**src/rtl/imem_port_arbiter.sv**
```systemverilog
// Instruction-memory port arbiter: boot-time loader sequencing, fetch/loader arbitration
// with loader anti-starvation, registered fetch data and bad-address flagging.
module imem_port_arbiter #(
  parameter int ADDR_W       = 32,
  parameter int DATA_W       = 32,
  parameter int DEPTH        = 127,
  parameter int STARVE_LIMIT = 4,
  parameter int CNT_W        = $clog2(STARVE_LIMIT + 1)
) (
  input  logic              clk_i,
  input  logic              rst_i,
  input  logic              boot_start_i,
  input  logic              boot_done_i,
  input  logic              fetch_req_i,
  input  logic [ADDR_W-1:0] fetch_addr_i,
  output logic              fetch_gnt_o,
  output logic              fetch_valid_o,
  output logic [DATA_W-1:0] fetch_data_o,
  output logic              fetch_err_o,
  input  logic              load_req_i,
  input  logic [ADDR_W-1:0] load_addr_i,
  input  logic [DATA_W-1:0] load_data_i,
  output logic              load_gnt_o,
  output logic              load_err_o,
  output logic [ADDR_W-1:0] mem_addr_o,
  output logic              mem_we_o,
  output logic [DATA_W-1:0] mem_wdata_o,
  input  logic [DATA_W-1:0] mem_rdata_i,
  output logic              booting_o,
  output logic              dbg_state,
  output logic [CNT_W-1:0]  dbg_starve_cnt
);

  localparam logic ST_BOOT = 1'b0;
  localparam logic ST_RUN  = 1'b1;

  localparam logic [ADDR_W-1:0] DEPTH_W = ADDR_W'(DEPTH);
  localparam logic [CNT_W-1:0]  LIMIT_C = CNT_W'(STARVE_LIMIT);

  logic             state;
  logic [CNT_W-1:0] starve_cnt;
  logic             fetch_bad;
  logic             load_bad;

  function automatic logic addr_bad(input logic [ADDR_W-1:0] a);
    logic [ADDR_W-1:0] idx;
    idx = a >> 2;
    return (a[1:0] != 2'b00) || (idx >= DEPTH_W);
  endfunction

  assign fetch_bad = addr_bad(fetch_addr_i);
  assign load_bad  = addr_bad(load_addr_i);

  // Handshake: a transfer happens in any cycle where req && gnt; a requester keeps
  // addr/data stable while req is high and gnt is low. Grants are combinational.
  always_comb begin
    fetch_gnt_o = 1'b0;
    load_gnt_o  = 1'b0;
    if (!rst_i) begin
      fetch_gnt_o = 1'b0;
      load_gnt_o  = 1'b0;
    end else if (state == ST_BOOT) begin
      load_gnt_o = load_req_i;
    end else if (fetch_req_i && load_req_i) begin
      if (starve_cnt == LIMIT_C) load_gnt_o  = 1'b1;
      else                       fetch_gnt_o = 1'b1;
    end else begin
      fetch_gnt_o = fetch_req_i;
      load_gnt_o  = load_req_i;
    end
  end

  always_comb begin
    mem_wdata_o = load_data_i;
    if (load_gnt_o) begin
      mem_addr_o = load_addr_i >> 2;
      mem_we_o   = !load_bad;
    end else begin
      mem_addr_o = fetch_addr_i >> 2;
      mem_we_o   = 1'b0;
    end
  end

  always_ff @(posedge clk_i or negedge rst_i) begin
    if (!rst_i) begin
      state         <= ST_BOOT;
      starve_cnt    <= '0;
      fetch_valid_o <= 1'b0;
      fetch_data_o  <= '0;
      fetch_err_o   <= 1'b0;
      load_err_o    <= 1'b0;
    end else begin
      case (state)
        ST_BOOT: if (boot_done_i)  state <= ST_RUN;
        default: if (boot_start_i) state <= ST_BOOT;
      endcase

      // Counts consecutive cycles the loader waited and lost; saturates at the limit.
      if (load_gnt_o || !load_req_i) starve_cnt <= '0;
      else if (starve_cnt != LIMIT_C) starve_cnt <= starve_cnt + 1'b1;

      fetch_valid_o <= fetch_gnt_o;
      fetch_err_o   <= fetch_gnt_o && fetch_bad;
      if (fetch_gnt_o) fetch_data_o <= fetch_bad ? '0 : mem_rdata_i;
      load_err_o    <= load_gnt_o && load_bad;
    end
  end

  assign booting_o      = (state == ST_BOOT);
  assign dbg_state      = state;
  assign dbg_starve_cnt = starve_cnt;

endmodule

```
**config.mk**
```make
export PLATFORM = asap7
export DESIGN_NAME = imem_port_arbiter
export DESIGN_NICKNAME = d
export VERILOG_FILES = /design/src/rtl/imem_port_arbiter.sv
export SDC_FILE = /design/constraint.sdc
export NUM_CORES = 1
export LEC_CHECK = 0
export BUFFER_PORTS_ARGS = -buffer_cell BUFx2_ASAP7_75t_R
export CORE_UTILIZATION = 42
export CORNER = TC
export CTS_CLUSTER_DIAMETER = 20
export DETAILED_ROUTE_END_ITERATION = 10
export GPL_TIMING_DRIVEN = 0
export PLACE_DENSITY = 0.83
export SETUP_SLACK_MARGIN = 15.0
export SLEW_MARGIN = 20
export SYNTH_ARGS = -nofsm -noshare
export SYNTH_HDL_FRONTEND = slang
export SYNTH_SLANG_ARGS = --single-unit
```
**constraint.sdc**
```tcl
# times in ps, capacitances in fF
create_clock -name clk_i -period 290 [get_ports clk_i]
set_input_delay 14.5 -clock clk_i [delete_from_list [all_inputs] [get_ports clk_i]]
set_output_delay 14.5 -clock clk_i [all_outputs]
set_load 0.5 [all_outputs]
```
======== Yosys cells after proc, flatten, opt, wreduce, memory -nomap -nowiden ========
Index checks and enable logic that the tools add are counted.
cells by class
  add/subtract/negate cells ............... 1
  $mul .................................... 0
  divide/modulo/power cells ............... 0
  order comparisons ....................... 2
  equal/unequal tests ..................... 2
  shift operators ......................... 0
  multiplexer cells ....................... 16
  bitwise logic cells ..................... 1
  reduce and logical (&&, ||, !) cells .... 11
operators with widths
  cell                 number
  $ge 30x7->1 const B  2
  $mux 32              1
  $mux 30              1
  $mux 1               12
  $mux 3               2
  $reduce_bool 2->1    3
  $add 3x1->3 const B  1
  $eq 3x3->1 const B   1
  $logic_and 1x1->1    3
  $logic_or 1x1->1     3
  $ne 3x3->1 const B   1
  $logic_not 1->1      2
  $not 1->1            1
storage, ports and cells
  register bits ........................... 39
  latch bits .............................. 0
  RAM bits ................................ 0
  memory bits (read-only) ................. 0
  bits of input ports ..................... 134
  output and inout bits ................... 107
  word-level logic and storage cells ...... 39
  memories kept ........................... 0

======== Depth between registers and ports, before layout ========
Gate-level depths: netlist (run 1).
  depth after elaboration ................. 7
  gate-level depth with buffers ........... 5
  gate-level depth less buffers ........... 5

======== Worst setup path after synthesis (run 1) ========
No wires, ideal clock.
  path type ............................... flip-flop to flip-flop
  from .................................... register starve_cnt[0] (netlist: dbg_starve_cnt[0])
  to ...................................... register fetch_data_o[10]
  library setup time ...................... 20.8 ps
  arrival time ............................ 223.2 ps
  data required time ...................... 269.2 ps
  slack ................................... 46.0 ps
  stages on the path, launching flop included .. 6
  buffers on the path ..................... 1
  clock period less this slack ............ 244.0 ps
  cell sequence ........................... DFFASRHQNx1 INVx2 OR4x2 NAND2x2 BUFx3 AO32x2
between the ends
  word-level cells in the longest chain between the ends .. 5
ends and longest elaborated chain
  what                      RTL line  source
  start: declaration        41        logic [CNT_W-1:0] starve_cnt;
  start signal: assignment  100       else if (starve_cnt != LIMIT_C) starve_cnt <= starve_cnt + 1'b1;
  $eq 3x3->1                65        if (starve_cnt == LIMIT_C) load_gnt_o = 1'b1;
  $mux 1                    65
  $mux 1                    64        end else if (fetch_req_i && load_req_i) begin
  $mux 1                    62        end else if (state == ST_BOOT) begin
  $mux 1                    59        if (!rst_i) begin
  end signal: assignment    104       if (fetch_gnt_o) fetch_data_o <= fetch_bad ? '0 : mem_rdata_i;
  end: declaration          18        output logic [DATA_W-1:0] fetch_data_o,
Every way passes these cells.
A chain may end at the register's enable or synchronous reset.

======== Final worst setup path (run 1) ========
  from .................................... register starve_cnt[2] (netlist: dbg_starve_cnt[2])
  to ...................................... output port mem_addr_o[21]
between the ends
  word-level cells in the longest chain between the ends .. 6
ends and longest elaborated chain
  what              RTL line  source
  $eq 3x3->1        65
  $mux 1            65
  $mux 1            64
  $mux 1            62
  $mux 1            59
  $mux 30           75        if (load_gnt_o) begin
  end: declaration  25        output logic [ADDR_W-1:0] mem_addr_o,
Every way passes these cells.

==> results of run 1 <==
==> worst max-delay path by stage <==
stage / startpoint / end / slack, ps
final: dbg_starve_cnt[2]$_DFFE_PN0P_ / mem_addr_o[21] / -11
after global routing: dbg_starve_cnt[2]$_DFFE_PN0P_ / mem_addr_o[28] / -22
after CTS: dbg_state$_DFF_PN0_ / mem_addr_o[21] / -13
after detailed placement: rst_i / fetch_data_o[11]$_DFFE_PN0P_ / -6
after global placement: rst_i / fetch_data_o[23]$_DFFE_PN0P_ / -3
after floorplan: dbg_starve_cnt[0]$_DFFE_PN0P_ / fetch_data_o[10]$_DFFE_PN0P_ / 46
==> registers in the layout, indices dropped and copies added (netlist names) <==
register,flops
load_err_o,1
fetch_data_o,32
fetch_valid_o,1
fetch_err_o,1
dbg_state,1
dbg_starve_cnt,3
==> timing repair <==
item,4_1_cts,5_1_grt
setup buffers,11,3
pin swaps,9,6
endpoints found under the hold margin,75,0
gates resized for setup,45,7
hold buffers,39,0
endpoints found under the setup margin,33,33
gates cloned,1,0
==> stage by stage <==
stage / hold slack (ps) / total power [W] / util, %
floorplan: -6.663 / 0.0001510 / -
global placement: 38.71 / 0.0002108 / 63.87
detailed placement: 38.67 / 0.0002118 / 63.87
CTS: 8.473 / 0.0003457 / 70.15
global route: 7.247 / 0.0003594 / 70.62
finish: 9.724 / 0.0003475 / 70.62
==> cell usage after synthesis, types with 2 or more instances <==
library cell	instances
AND3x1	35
AND4x1	6
AO21x1	32
AO32x1	2
AO32x2	30
AOI21x1	2
BUFx2	49
BUFx3	9
BUFx6f	3
DFFASRHQNx1	39
INVx1	38
INVx2	4
NOR2x1	3
OA211x2	30
OR3x1	4
OR4x1	9
OR5x1	3
==> report_power, final <==
part	switching (W)	leakage [nW]	total [W]	internal, W
Combinational	0.0000553	49.3	0.000141	0.0000851
Sequential	0.00000196	5.57	0.0000931	0.0000911
Clock	0.0000531	1.26	0.000114	0.0000607
==> worst max-delay path, delay by kind of cell (launching register included) <==
family | cells | cell delay (ps)
buf+inv | 3 | 67
compound gates | 2 | 51
simple gates | 1 | 41
flops | 1 | 73
==> area by class of cell <==
type	count	area [sq um]	area share, %
flip-flops and latches	39	14.78	23.18
clock buffers	8	0.9769	1.531
well taps	70	2.041	3.200
tie cells	41	1.793	2.811
inverters	42	1.939	3.040
multi-input cells	164	17.38	27.25
plain buffers	61	5.234	8.206
repair buffers	260	19.64	30.79
==> cells by family after synthesis <==
group	after synthesis	share of synthesized area, %
buf+inv	103	17.19
xor+xnor	1	0.4120
other cells	2	0.2247
flops	39	37.98
simple gates	65	16.14
compound gates	98	28.05
==> routing by layer <==
layer	routed length, um	GRT usage [%]	part of all wire, %	up-vias
M1	-	-	-	1661
M2	400	22.22	30	2219
M3	589	22.26	44	491
M4	217	7.242	16	130
M5	118	5.969	8.9	2
M6	0	0	0	0
M7	0	0	0	-
==> results.toml, run 1 <==
[run_status]
status = "finished with violations"
violations = "setup timing"

[route]
via_count = 4503
drt-initial-drc-count = 77
drt_pass1_iterations = 4
wl_um = 1326
routedWlPerCell_um = 1.936
drc = 0
ant_nets = 0
vias_per_cell = 6.574

[placed_design]
placedCellCount = 623
place_hpwl_um = 1025
place_congestion = 0.5983
port_buffers = 206
place_ws_ps = -5.671
post_dp_cell_area_sq_um = 57.69

[cells_and_area]
final_cells = 685
layout_common_cells = "BUFx2 (261), BUFx3 (54), DFFASRHQNx1 (39), TIEHIx1 (39), INVx1 (36)"
stdcell_area_sq_um = 63.79
final_nets = 748
layout-drive-gt1-share_pct = 65.53
area_growth_pct = 63.86
n_antenna_cell = 0
final_common_cell = "BUFx2"
n_fill_cell = 488

[synthesis]
synth.area.top_cells = "DFFASRHQNx1 (38%), AO32x2 (10%), BUFx2 (9.2%)"
ys_seq_area_share_pct = 37.98
ys_warn_count = 1
yosys_most_used_dff = "DFFASRHQNx1"
synth_area_sq_um = 38.93
postSynthAreaPerCell_sq_um = 0.1264
ys_ff_latch = 39
yosysTopAreaCell = "DFFASRHQNx1"
netlist_instances = 308
yosysTopAreaCellShare_pct = 37.98
synth.distinct_cells = 27
async_flop_share_pct = 100.0

[sta]
clock_skew_ps = 5.036
rsz0062_at_grt = "yes"
worst_slack_ps = -11.23
finalHoldViolCount = 0
post-route-min-period_ps = 301.2
setup_viol = 30
slew_violations = 0
slew_headroom_pct = 46.76
finalSetupTns_ps = -225.1
final.period_utilization_pct = 103.9
tightest_slew_ps = 170.4
max_freq_mhz = 3320

[min_path]
min_path_cells = 4
min_from = "load_req_i"
holdCritPathClass = "input pin to flip-flop"
min_to = "dbg_starve_cnt[0]$_DFFE_PN0P_"

[clocking]
cts_buffers = 5
cts-htree-levels = 2
clockBufferDepth = 2
clk_latency_ps = 54
cts_tree = "done"
path_clk_slew_ps = 37
cts_sinks = 39
clockRootBuffer = "BUFx2"

[worst_setup_path]
crit_top_cell = "BUFx2"
startpoint_type = "flip-flop"
r2r-end = "fetch_data_o[24]$_DFFE_PN0P_"
end_kind = "primary output"
cp_cell_sequence = "INVx2, AND4x2, BUFx2, OA211x2, AO21x1, BUFx2"
slowest_stage = "DFFASRHQNx1"
cp.arrival_ps = 287
timing.reg2reg.setup_slack_ps = 19
cp_max_fo = 10
worst_ep_required_time_ps = 276
crit_type = "flip-flop to primary output"
reg2regPathDepth = 7
critPathMaxStageDelay_ps = 73
r2r_start = "dbg_starve_cnt[1]$_DFFE_PN0P_"

[die]
dieWidth_um = 11.63
die-area_sq_um = 135.2
die_h_um = 11.63
start_util_pct = 43.10
core_sq_um = 90.32
num_rows = 35
ios = 241

[grt]
grt_pass1_wl_um = 2061
grt-ovfl-total = 0
grt_use_total_pct = 11.65
grt_max_degree = 40
first_global_vias = 4508

[job]
cap_violations = 0

[power_and_ir_drop]
max-vdd-ir-drop_v = 0.002366
p_leak_nw = 56.10
p_per_area_nw_per_um2 = 5447
(Power assumes the default switching activity.)
==> run 2: changes to the inputs <==
CORE_UTILIZATION = 43   (was 42)
CTS_BUF_LIST = BUFx2_ASAP7_75t_R   (was default)
PLACE_DENSITY = 0.84   (was 0.83)
==> run 2 against run 1 <==
The run still ends with setup timing unresolved. Wire length rose by 0.68%. Global-route usage up 0.24 points. Non-clock buffer count grew 2. Hold slack worse by 0.92 ps. Utilization is 2.5 points higher. Register-to-register slack better by 2 ps. Clock power decreased by 32%. Clock-buffer cell count shrank 2. Critical path type unchanged. Setup slack lost 0.11 ps. Via count down 0.98%.
==> results.toml, run 2 (synthesized netlist as in run 1, its figures left out) <==
[sta]
rsz0062_at_grt = "yes"
slew_headroom_pct = 47.75
clock_skew_ps = 5.401
worst_slack_ps = -11.34
post-route-min-period_ps = 301.3
finalHoldViolCount = 0
final.period_utilization_pct = 103.9
slew_violations = 0
tightest_slew_ps = 167.2
setup_viol = 30
finalSetupTns_ps = -257.1
max_freq_mhz = 3319

[power_and_ir_drop]
p_seq_share_pct = 29.9
p_sw_share_pct = 35.79
combPwrFrac_pct = 45.1
p_leak_nw = 55.53
max-vdd-ir-drop_v = 0.001886
p_per_area_nw_per_um2 = 4897
p_int_w = 0.0001993
pwr-share-clk_pct = 25.0
switchingPower_w = 0.0001111

[worst_setup_path]
cp_cell_sequence = "INVx2, AND4x2, OAI21x1, BUFx3, AO21x1, BUFx3"
cp_max_fo = 6
end_kind = "primary output"
crit_type = "flip-flop to primary output"
reg2regPathDepth = 7
critPathMaxStageDelay_ps = 73
worst_ep_required_time_ps = 276
startpoint_type = "flip-flop"
crit_top_cell = "BUFx3"
timing.reg2reg.setup_slack_ps = 21
cp.arrival_ps = 287
r2r_start = "dbg_starve_cnt[0]$_DFFE_PN0P_"
r2r-end = "fetch_data_o[12]$_DFFE_PN0P_"
slowest_stage = "DFFASRHQNx1"

[route]
via_count = 4459
wl_um = 1335
drt_pass1_iterations = 4
drt-initial-drc-count = 132
routedWlPerCell_um = 1.949
ant_nets = 0
vias_per_cell = 6.509
drc = 0

[cells_and_area]
area_growth_pct = 62.88
final_common_cell = "BUFx2"
layout_common_cells = "BUFx2 (265), BUFx3 (55), DFFASRHQNx1 (39), TIEHIx1 (39), INVx1 (36)"
n_antenna_cell = 0
largest-register = "fetch_data_o"
stdcell_area_sq_um = 63.41
final_nets = 750
layout-drive-gt1-share_pct = 65.64
largest_register_ff_count = 32

[clocking]
cts_tree = "done"
clockBufferDepth = 2
cts_sinks = 39
cts_buffers = 5
path_clk_slew_ps = 39
cts-htree-levels = 2
clk_latency_ps = 54
clockRootBuffer = "BUFx2"

[placed_design]
post_dp_cell_area_sq_um = 57.63
place_hpwl_um = 1031
place_ws_ps = -8.077
place_congestion = 0.5769
port_buffers = 206

[min_path]
min_from = "mem_rdata_i[16]"
min_to = "fetch_data_o[16]$_DFFE_PN0P_"
holdCritPathClass = "input pin to flip-flop"
min_path_cells = 4

[job]
cap_violations = 0

[die]
num_rows = 34
core_sq_um = 86.75
die_h_um = 11.51
die-area_sq_um = 132.6
start_util_pct = 44.87
ios = 241
dieWidth_um = 11.51

[run_status]
violations = "setup timing"
status = "finished with violations"

[grt]
grt-ovfl-total = 0
first_global_vias = 4340
grt_use_total_pct = 11.89
grt_max_degree = 40
grt_pass1_wl_um = 2063
## run 2: worst max-delay path by stage
stage,slack (ps),endpoint,depth (start not counted),startpoint
3_3_place_gp,-3,fetch_data_o[30]$_DFFE_PN0P_,5,rst_i
2_1_floorplan,46,fetch_data_o[10]$_DFFE_PN0P_,5,dbg_starve_cnt[0]$_DFFE_PN0P_
5_1_grt,-20,mem_addr_o[14],6,dbg_starve_cnt[2]$_DFFE_PN0P_
3_5_place_dp,-8,fetch_data_o[0]$_DFFE_PN0P_,5,rst_i
6_report,-11,mem_addr_o[24],6,dbg_starve_cnt[2]$_DFFE_PN0P_
4_1_cts,-8,mem_addr_o[24],6,dbg_starve_cnt[2]$_DFFE_PN0P_
## run 2: power by group through the flow
stage / clock (W) / sequential [W] / combinational, W
global placement: 0 / 0.0000971 / 0.000113
detailed placement: 0 / 0.0000972 / 0.000114
CTS: 0.0000778 / 0.0000929 / 0.000137
global route: 0.0000826 / 0.0000928 / 0.000146
finish: 0.0000777 / 0.0000927 / 0.000140
floorplan: 0 / 0.0000968 / 0.0000542
## run 2: through the flow
step / total power (W) / utilization (%) / instances / hold slack (ps)
global placement: 0.0002104 / 66.44 / 621 / 39.03
floorplan: 0.0001510 / - / 347 / -6.663
detailed placement: 0.0002115 / 66.44 / 621 / 38.81
global route: 0.0003218 / 73.09 / 685 / 5.365
CTS: 0.0003073 / 72.52 / 680 / 8.367
finish: 0.0003105 / 73.09 / 685 / 8.803
## run 2: critical path: cells and delay by family, from the launching register on
family | cells | cell delay, ps
AO/OA/AOI/OAI | 2 | 51
buffers and inverters | 3 | 66
AND/OR/NAND/NOR | 1 | 41
flip-flops | 1 | 73
## run 2: layout make-up
cell class | instances | area [sq um]
tie cells | 41 | 1.793
clock buffers | 6 | 0.4374
inverters | 42 | 1.939
multi-input cells | 164 | 17.38
clock inverters | 2 | 0.1458
well taps | 68 | 1.983
fillers | 469 | 23.34
flip-flops and latches | 39 | 14.78
repair buffers | 262 | 19.81
plain buffers | 61 | 5.132
## run 2: timing repair
action,CTS,global route
hold buffers,39,0
setup endpoints to repair,33,33
gates cloned,1,0
hold endpoints to repair,75,0
pin swaps,10,6
resized for setup,45,2
setup buffers,11,5
## run 2: metal layers
metal	wire (um)	global-route usage (%)
M4	219	7.143
M2	395	23.40
M6	0	0
M5	110	5.966
M3	610	22.40
M7	0	0
==> run 3: changes to the inputs <==
CTS_CLUSTER_SIZE = 8   (was default)
REMOVE_ABC_BUFFERS = 1   (was default)
==> run 3 against run 2 <==
Sequential power about the same. The run still ends with setup timing unresolved. Global-route usage increased by 0.87 points. Sequential share of layout area is 1.9 points higher. First-iteration DRC count increased by 9.8%. Hold slack gained 0.15 ps. Utilization fell by 5.4 points. Clock skew decreased by 2.4 ps. Cell count is 11% lower. Power down 3.8%. Critical endpoint is now mem_addr_o[29]. Final area decreased by 7.4%. Via count down 3.1%. Setup slack improved by 3.3 ps.
==> results.toml, run 3 (synthesized netlist as in run 1, its figures left out) <==
[run_status]
status = "finished with violations"
violations = "setup timing"

[power_and_ir_drop]
p_leak_nw = 50.67
p_per_area_nw_per_um2 = 5089
max-vdd-ir-drop_v = 0.002127

[placed_design]
place_hpwl_um = 975.3
port_buffers = 174
placedCellCount = 528
place_congestion = 0.5460

[sta]
tightest_slew_ps = 225.2
slew_headroom_pct = 29.62
slew_violations = 0
max_freq_mhz = 3355
clock_skew_ps = 2.976
post-route-min-period_ps = 298.1
finalHoldViolCount = 0
worst_slack_ps = -8.070
rsz0062_at_grt = "yes"
setup_viol = 30
final.period_utilization_pct = 102.8
hold_ws_ps = 8.954

[cells_and_area]
final_common_cell = "BUFx2"
n_antenna_cell = 0
multiInputGateArea_sq_um = 18.62
layout_common_cells = "BUFx2 (188), BUFx3 (48), DFFASRHQNx1 (39), TIEHIx1 (39), INVx1 (36)"
largest_register_ff_count = 32
largest-register = "fetch_data_o"
layout-drive-gt1-share_pct = 60.52
n_fill_cell = 510
area_growth_pct = 50.82
utilization_pct = 67.68
final_cells = 610
final_nets = 675
seqCellArea_sq_um = 14.78

[clocking]
cts_tree = "done"
clk_latency_ps = 52
clockRootBuffer = "BUFx2"
clockBufferDepth = 2
cts_sinks = 39
cts_buffers = 5
path_clk_slew_ps = 37
cts-htree-levels = 2

[worst_setup_path]
cp_max_fo = 18
crit_type = "flip-flop to primary output"
startpoint_type = "flip-flop"
cp.arrival_ps = 284
worst_ep_required_time_ps = 276
end_kind = "primary output"

[job]
cap_violations = 0

[route]
via_count = 4321
drc = 0
drt_pass1_iterations = 4
drt-initial-drc-count = 145
wl_m3_um = 647
wl_um = 1482
ant_nets = 0
routed-wl-m4_um = 242
wl_m2_um = 464
vias_per_cell = 7.084
routedWlPerCell_um = 2.430

[grt]
grt_use_total_pct = 12.75
grt-ovfl-total = 0
grt_max_degree = 40
first_global_vias = 4042
grt_pass1_wl_um = 2156

[die]
die_h_um = 11.51
num_rows = 34
dieWidth_um = 11.51
start_util_pct = 44.87
die-area_sq_um = 132.6
ios = 241
core_sq_um = 86.75

[min_path]
holdCritPathClass = "input pin to flip-flop"
## run 3: final timing paths
kind / startpoint / end / slack, ps / cells past startpoint
worst max-delay path: dbg_starve_cnt[2]$_DFFE_PN0P_ / mem_addr_o[29] / -8 / 6
worst min-delay path: mem_rdata_i[16] / fetch_data_o[16]$_DFFE_PN0P_ / 9 / 4
worst max register to register: dbg_starve_cnt[0]$_DFFE_PN0P_ / fetch_data_o[31]$_DFFE_PN0P_ / 17 / 7
worst min register to register: fetch_data_o[16]$_DFFE_PN0P_ / fetch_data_o[16]$_DFFE_PN0P_ / 67 / 2
max in group asynchronous: rst_i / fetch_data_o[22]$_DFFE_PN0P_ / 206 / 2
min in group asynchronous: rst_i / fetch_valid_o$_DFF_PN0_ / 35 / 2
## run 3: final cells by class
class	instances	share of cell area [%]
Clock buffer	6	0.7450
Clock inverter	2	0.2483
Inverter	42	3.303
Multi-Input combinational cell	173	31.71
Sequential cell	39	25.18
Tap cell	68	3.377
Tie cell	41	3.054
Timing Repair Buffer	239	32.38
## run 3: power by group
| group | switching [W] | internal [W] |
|---|---|---|
| sequential | 0.00000160 | 0.0000911 |
| combinational | 0.0000551 | 0.0000735 |
| clock | 0.0000540 | 0.0000235 |
## run 3: timing repair
item                                   CTS  global route
resized for setup                       39            12
endpoints found under the hold margin   75             0
pin swaps                               10            17
setup buffers                           21             4
gates cloned                             7             3
setup endpoints to repair               71            66
hold buffers                            39             0
## run 3: metrics by stage
step	total power, W	setup WS (ps)	instance area (sq um)	setup TNS (ps)
floorplan	0.0001384	-56.91	35.84	-2256
global placement	0.0001906	-165.2	50.51	-9203
detailed placement	0.0001918	-169.5	50.51	-9578
CTS	0.0002933	-7.227	57.49	-150.8
global route	0.0003090	-16.44	58.71	-386.2
finish	0.0002988	-8.070	58.71	-145.0
## run 3: per-layer routing
metal / global-route usage [%] / part of all wire (%) / up-vias
M4: 7.800 / 16 / 117
M3: 23.70 / 44 / 412
M6: 3.974 / 2.7 / 4
M5: 3.771 / 5.9 / 42
M1: - / - / 1534
M7: 0 / 0 / -
M2: 25.39 / 31 / 2212
## run 3: worst max-delay path: stages (launching register included)
cell and delay [ps]:
DFFASRHQNx1 73, INVx2 19, AND4x2 47, OAI21x1 15, BUFx6f 28, AO21x1 27, BUFx3 18
